File: src/rtl/vector_arbiter.sv
// vector_arbiter: serialises get/insert transactions from two requesters onto one shared vector.
// Optional macro VECTOR_ARBITER_RR_EN selects round-robin tie-breaking; default is fixed priority to A.
module vector_arbiter #(
    parameter int DATA_WIDTH     = 17,
    parameter int INDEX_WIDTH    = 8,
    parameter int TIMEOUT_CYCLES = 1024
) (
    input  logic                   clk,
    input  logic                   rst_n,
    input  logic                   a_req,
    input  logic                   a_insert,
    input  logic [INDEX_WIDTH-1:0] a_index,
    input  logic [DATA_WIDTH-1:0]  a_data_in,
    output logic                   a_grant,
    output logic                   a_done,
    input  logic                   b_req,
    input  logic                   b_insert,
    input  logic [INDEX_WIDTH-1:0] b_index,
    input  logic [DATA_WIDTH-1:0]  b_data_in,
    output logic                   b_grant,
    output logic                   b_done,
    output logic [DATA_WIDTH-1:0]  data_out,
    output logic [INDEX_WIDTH-1:0] vec_index,
    output logic                   vec_get,
    output logic                   vec_insert,
    output logic [DATA_WIDTH-1:0]  vec_data_in,
    input  logic [DATA_WIDTH-1:0]  vec_data_out,
    input  logic                   vec_ready,
    output logic                   busy,
    output logic                   timeout_err
);

    localparam logic [1:0] ST_IDLE   = 2'd0;
    localparam logic [1:0] ST_ISSUE  = 2'd1;
    localparam logic [1:0] ST_SETTLE = 2'd2;
    localparam logic [1:0] ST_WAIT   = 2'd3;

    localparam int              CNT_W    = (TIMEOUT_CYCLES > 2) ? $clog2(TIMEOUT_CYCLES) : 1;
    localparam logic [CNT_W-1:0] CNT_LAST = CNT_W'(TIMEOUT_CYCLES - 1);

    logic [1:0]             state_q, state_d;
    logic [CNT_W-1:0]       cnt_q, cnt_d;
    logic                   op_insert_q, op_insert_d;
    logic [INDEX_WIDTH-1:0] vec_index_q, vec_index_d;
    logic [DATA_WIDTH-1:0]  vec_data_in_q, vec_data_in_d;
    logic [DATA_WIDTH-1:0]  data_out_q, data_out_d;
    logic                   vec_get_q, vec_get_d;
    logic                   vec_insert_q, vec_insert_d;
    logic                   a_grant_q, a_grant_d, b_grant_q, b_grant_d;
    logic                   a_done_q, a_done_d, b_done_q, b_done_d;
    logic                   busy_q, busy_d;
    logic                   timeout_q, timeout_d;

    logic grant_fire;
    logic pick_b;

    assign grant_fire = (state_q == ST_IDLE) & vec_ready & (a_req | b_req);

`ifdef VECTOR_ARBITER_RR_EN
    logic last_b_q;  // 1 = B won the most recent grant; reset value lets A win the first tie

    assign pick_b = b_req & (~a_req | ~last_b_q);

    always_ff @(posedge clk or negedge rst_n) begin
        if (!rst_n)          last_b_q <= 1'b1;
        else if (grant_fire) last_b_q <= pick_b;
    end
`else
    assign pick_b = b_req & ~a_req;
`endif

    always_comb begin
        // NOTE: every _d defaults to its _q (strobes and dones to 0) so no path can infer a latch.
        state_d       = state_q;
        cnt_d         = cnt_q;
        op_insert_d   = op_insert_q;
        vec_index_d   = vec_index_q;
        vec_data_in_d = vec_data_in_q;
        data_out_d    = data_out_q;
        vec_get_d     = 1'b0;
        vec_insert_d  = 1'b0;
        a_grant_d     = a_grant_q;
        b_grant_d     = b_grant_q;
        a_done_d      = 1'b0;
        b_done_d      = 1'b0;
        timeout_d     = timeout_q;

        case (state_q)
            ST_IDLE: begin
                if (grant_fire) begin
                    op_insert_d   = pick_b ? b_insert  : a_insert;
                    vec_index_d   = pick_b ? b_index   : a_index;
                    vec_data_in_d = pick_b ? b_data_in : a_data_in;
                    vec_insert_d  = pick_b ? b_insert  : a_insert;
                    vec_get_d     = pick_b ? ~b_insert : ~a_insert;
                    a_grant_d     = ~pick_b;
                    b_grant_d     = pick_b;
                    state_d       = ST_ISSUE;
                end
            end
            ST_ISSUE: state_d = ST_SETTLE;
            ST_SETTLE: begin
                // The vector is still registering the strobe, so ready is not trusted here.
                cnt_d   = '0;
                state_d = ST_WAIT;
            end
            ST_WAIT: begin
                if (vec_ready || (cnt_q == CNT_LAST)) begin
                    if (vec_ready && !op_insert_q) data_out_d = vec_data_out;
                    if (!vec_ready)                timeout_d  = 1'b1;
                    a_done_d  = a_grant_q;
                    b_done_d  = b_grant_q;
                    a_grant_d = 1'b0;
                    b_grant_d = 1'b0;
                    cnt_d     = '0;
                    state_d   = ST_IDLE;
                end else begin
                    cnt_d = cnt_q + CNT_W'(1);
                end
            end
            default: state_d = ST_IDLE;
        endcase

        busy_d = (state_d != ST_IDLE);
    end

    // NOTE: datapath registers are reset too, since every output must read 0 while rst_n is low.
    always_ff @(posedge clk or negedge rst_n) begin
        if (!rst_n) begin
            state_q       <= ST_IDLE;
            cnt_q         <= '0;
            op_insert_q   <= 1'b0;
            vec_index_q   <= '0;
            vec_data_in_q <= '0;
            data_out_q    <= '0;
            vec_get_q     <= 1'b0;
            vec_insert_q  <= 1'b0;
            a_grant_q     <= 1'b0;
            b_grant_q     <= 1'b0;
            a_done_q      <= 1'b0;
            b_done_q      <= 1'b0;
            busy_q        <= 1'b0;
            timeout_q     <= 1'b0;
        end else begin
            // NOTE: non-blocking assignments so every register samples pre-edge values.
            state_q       <= state_d;
            cnt_q         <= cnt_d;
            op_insert_q   <= op_insert_d;
            vec_index_q   <= vec_index_d;
            vec_data_in_q <= vec_data_in_d;
            data_out_q    <= data_out_d;
            vec_get_q     <= vec_get_d;
            vec_insert_q  <= vec_insert_d;
            a_grant_q     <= a_grant_d;
            b_grant_q     <= b_grant_d;
            a_done_q      <= a_done_d;
            b_done_q      <= b_done_d;
            busy_q        <= busy_d;
            timeout_q     <= timeout_d;
        end
    end

    assign a_grant     = a_grant_q;
    assign b_grant     = b_grant_q;
    assign a_done      = a_done_q;
    assign b_done      = b_done_q;
    assign data_out    = data_out_q;
    assign vec_index   = vec_index_q;
    assign vec_data_in = vec_data_in_q;
    assign vec_get     = vec_get_q;
    assign vec_insert  = vec_insert_q;
    assign busy        = busy_q;
    assign timeout_err = timeout_q;

endmodule

File: config.mk
export PLATFORM = ihp-sg13g2
export DESIGN_NAME = vector_arbiter
export DESIGN_NICKNAME = d
export VERILOG_FILES = /design/src/rtl/vector_arbiter.sv
export SDC_FILE = /design/constraint.sdc
export NUM_CORES = 1
export LEC_CHECK = 0
export ABC_AREA = 1
export BUFFER_PORTS_ARGS = -buffer_cell sg13g2_buf_2
export CORE_ASPECT_RATIO = 2
export CORE_MARGIN = 17
export CORE_UTILIZATION = 44
export DETAILED_ROUTE_END_ITERATION = 6
export PLACE_DENSITY = 0.79
export SLEW_MARGIN = 0
export SYNTH_ARGS = -nofsm -noshare
export SYNTH_HDL_FRONTEND = slang
export SYNTH_SLANG_ARGS = --single-unit
File: constraint.sdc
create_clock -name clk -period 1.25 [get_ports clk]
set_clock_uncertainty 0.15 [all_clocks]
set_input_delay 0.0625 -clock clk [delete_from_list [all_inputs] [get_ports clk]]
set_output_delay 0.0625 -clock clk [all_outputs]
set_load 0.02 [all_outputs]
Yosys cells after proc, flatten, opt, wreduce, memory -nomap -nowiden:

Cells that the tools add are included.

* add/sub/neg operators: 1
* equality and inequality tests: 6
* multiplexer cells: 22
* bitwise gates (word level): 9
* reductions and logical operators: 11

Operators by type and width (number)
* $pmux W10 S2: 1
* $mux W17: 1
* $mux W1: 13
* $add A10 B1 Y10 const B: 1
* $eq A10 B10 Y1 const B: 1
* $mux W10: 1
* $reduce_and A3 Y1: 3
* $mux W8: 1
* $pmux W2 S4: 1
* $reduce_bool A2 Y1: 3
* $not A1 Y1: 5
* $eq A2 B2 Y1 const B: 2
* $mux W2: 2
* $ne A2 B2 Y1 const B: 2
* $pmux W1 S2: 2
* $and A1 B1 Y1: 3
* $eq A2 B1 Y1 const B: 1
* $logic_not A2 Y1: 1
* $reduce_and A2 Y1: 1
* $logic_and A1 B1 Y1: 1
* $logic_not A1 Y1: 1
* $logic_or A1 B1 Y1: 1
* $or A1 B1 Y1: 1

* register bits: 63
* input port bits: 74
* output and inout bits: 50
* word-level logic and storage cells: 63

Logic depth before layout (Yosys ltp):

* depth in word-level cells: 6
* depth in mapped cells: 9
* depth with buffers taken out: 7

Worst setup path after synthesis:

No wires, ideal clock.

* path type: register to register
* start: reg state_q[1]
* end: reg data_out_q[10], in the netlist data_out[10]
* setup time: 122 ps
* data arrival time: 935 ps
* data required time: 978 ps
* setup slack: 43 ps
* cell stages (with the launch flop): 6
* buffers on the path: 2
* clock period less this slack: 1207 ps
* path through: dfrbpq_1 -> buf_16 -> nand2_2 -> nor3_2 -> buf_8 -> mux2_1

* longest elaborated chain between the ends: 2

Ends and longest elaborated chain
* from (decl): RTL line 41 `logic [1:0] state_q, state_d;`
* from (signal assigned): RTL line 146 `state_q <= state_d;`
* $eq A2 B2 Y1: RTL line 88 `case (state_q)`
* $reduce_and A3 Y1 (no source line)
* to (signal assigned): RTL line 151 `data_out_q <= data_out_d;`
* to (decl): RTL line 46 `logic [DATA_WIDTH-1:0] data_out_q, data_out_d;`

No other way between the ends.
A chain may end at the register's enable or synchronous reset.

Final worst setup path:

* start: reg cnt_q[0]
* end: reg cnt_q[1]

* longest elaborated chain between the ends: 4
* elaborated cells between the ends (all ways): 5
* classes of those cells: add/sub: 1; eq/ne: 1; mux: 2; reduce/logical: 1

Ends and longest elaborated chain
* from (decl): RTL line 42 `logic [CNT_W-1:0] cnt_q, cnt_d;`
* from (signal assigned): RTL line 147 `cnt_q <= cnt_d;`
* branches (longest 2 deep; another with $add A10 B1 Y10)
* $mux W10 (*): RTL line 108 `if (vec_ready || (cnt_q == CNT_LAST)) begin`
* $pmux W10 S2 (*): RTL line 88

Mark *: on every way between the ends.

==> reports/results.ini <==
[run_status]
status=complete, but fails checks
violations=negative hold slack, max-fanout violations

[synthesis]
synth-simple-area-share=0.256
ys.flop_type=dfrbpq_1
yosysTopAreaCell=dfrbpq_1
yosysTopAreaCellShare=0.614
syn_area_per_cell_um2=18.7
synth_nets=343
synth_area_leaders=dfrbpq_1, nor2_1, nor3_1, mux2_1, mux2_2
yosysWarnings=1
muxShareOfSynthArea=0.0639
ys_ff_latch=63
synthDistinctLibCells=28
synth_area_um2=5020
netlist_instances=269
synth_comb_area_leader=simple AND/OR/NAND/NOR gates
synth_xor_area_frac=0.00867
synth_commonest_cells=nor2_1, dfrbpq_1, nor3_1
synth-seq-area-share=0.614
synth_most_common_cell=nor2_1
synth_compound_area_frac=0.0152

[drt]
drtAntennaViolNets=0
dr_wl_metal4_um=1220
vias=3126
drtPass1Iterations=4
wl_per_cell_um=33.0
wl_um=16700
via_per_inst=6.15
drtIter0Drc=304
metal2Wirelength_um=9780
drc_errors=0
metal3WireLength_um=5740

[final_layout]
stdcell_count=508
final_nets=583
drive_above_1_share=0.362
area_delta_synth_final_pct=65.5
diodes=0
utilization=0.753
fin_area_um2=8310

[global_route]
antenna_found_initial=0
grt_max_degree=17
metal4_usage=0.00698
track_usage=0.110
overflow=0
grt_pass1_vias=2946
grt_pass1_wl_um=23200
metal2_usage=0.332
use_metal3=0.130
grt_most_used_layer=Metal2

[power]
irDropWorstVdd_v=0.0162
power.density_nw_per_um2=1100
p_leak_nw=275
report.power.total_mw=9.13

[clock_tree]
cts_tree=built
cts.path.max_buffers=2
cts_buffers=17
cts.sinks=63
cts_root_buffer=buf_8
clkLatencyLatePin_ps=290
clk_pin_slew_ps=30
htreeDepth=4

[timing]
period_share=0.990
rsz0062_at_grt=yes
whs_ps=-38.1
tightest_slew_ps=195
setup_violations=0
drv_fanout=1
max_freq_mhz=808
hold_viol=2
finalMaxSlewViolations=0
maxSlewHeadroom=0.922
period_needed_ps=1240
fin_setup_tns_ps=0

[setup_path]
crit_fanout=8
crit_buf_inv=0
rrSetupSlack_ps=10
cpMostUsedCell=nor2_1
arrival_ps=1240
crit_family=simple AND/OR/NAND/NOR gates
crit_chain=nand2_1 > nor2_1 > nand4_1 > nand2_2 > nor2_1 > nor2_2 > nor2b_1
crit_slowest_cell=dfrbpq_2
slowest_delay_ps=210
cp-start-kind=flip-flop
critical_path_class=reg -> reg
endpoint_kind=flip-flop
required_ps=1260

[placed_design]
port_buffers=123
routabilityCongestion=0.573
place_area_um2=6280
dpl.hpwl_um=9280
dp.cells=416

[die]
dieWidth_um=110
start_util=0.455
taps=0
die_y_um=185
coreArea_um2=11000
row_count=39
ioPinCount=124
dieArea_um2=20300

[flow_run]
max-cap-violations=0

[min_path]
hold_path_class=in -> reg

layer usage:
metal	part of all wire	vias to the layer above
Metal3	0.34	199
Metal5	0.00018	-
Metal1	-	1409
Metal4	0.073	2
Metal2	0.58	1516
through the flow:
stage          hold WS [ps]  setup slack, ps
3_5_place_dp           96.6             3.48
2_1_floorplan          9.51             43.2
4_1_cts                -129             1.08
6_report              -38.1             12.6
3_3_place_gp           95.1             61.4
5_1_grt               -27.8            -45.4
power by group:
| group | internal, mW | switching [mW] |
|---|---|---|
| clock | 1.91 | 0.742 |
| combinational | 1.11 | 1.24 |
| sequential | 3.80 | 0.327 |
| total | 6.82 | 2.31 |
path summary, 6_finish.rpt:
path / start / depth (start not counted) / end
setup / recovery: cnt_q[0] / 7 / cnt_q[1]
hold / removal: b_insert / 4 / vec_insert
setup reg to reg: cnt_q[0] / 7 / cnt_q[1]
hold reg to reg: a_grant / 1 / a_done
max in group asynchronous: rst_n / 4 / cnt_q[8]
min in group asynchronous: rst_n / 2 / vec_index[6]
tightest hold or removal path, delay by kind of cell:
kind	cells	cell delay [ps]
AND/OR/NAND/NOR	2	140
AO/OA/AOI/OAI	1	90
buffers and inverters	1	60
registers in the layout (all words and copies together), names as in the netlist, 2 cells and up:
name / cells
cnt_q: 10
data_out: 17
state_q: 2
vec_data_in: 17
vec_index: 8
cell families after synthesis:
kind of cell    after synthesis
compound gates                8
xor+xnor                      3
buf+inv                      18
flops                        63
mux                          17
simple gates                160
final cells by class:
| type | count | area, um^2 |
|---|---|---|
| Clock buffer | 17 | 749 |
| Clock inverter | 1 | 5.44 |
| Sequential cell | 63 | 3090 |
| Fill cell | 376 | 2730 |
| Multi-Input combinational cell | 188 | 1770 |
| Timing Repair Buffer | 230 | 2640 |
| Inverter | 9 | 59.9 |
placed cells by master, fill, tap and decap left out, drive strengths merged, types with 5 or more instances in the layout:
cell type / Yosys / final
buf: 9 / 177
nor2: 96 / 96
dlygate4sd3: 0 / 70
dfrbpq: 63 / 63
nor3: 26 / 26
nand2: 18 / 18
mux2: 17 / 17
inv: 9 / 10
nand2b: 5 / 5
nor2b: 5 / 5
nand3: 5 / 5
repair_timing:
item,4_1_cts,5_1_grt
endpoints found under the setup margin,1,53
hold buffers,70,1
pin swaps,1,4
endpoints found under the hold margin,53,2
setup buffers,0,4
resized for setup,0,25
Power figures use the tool's default switching activity.
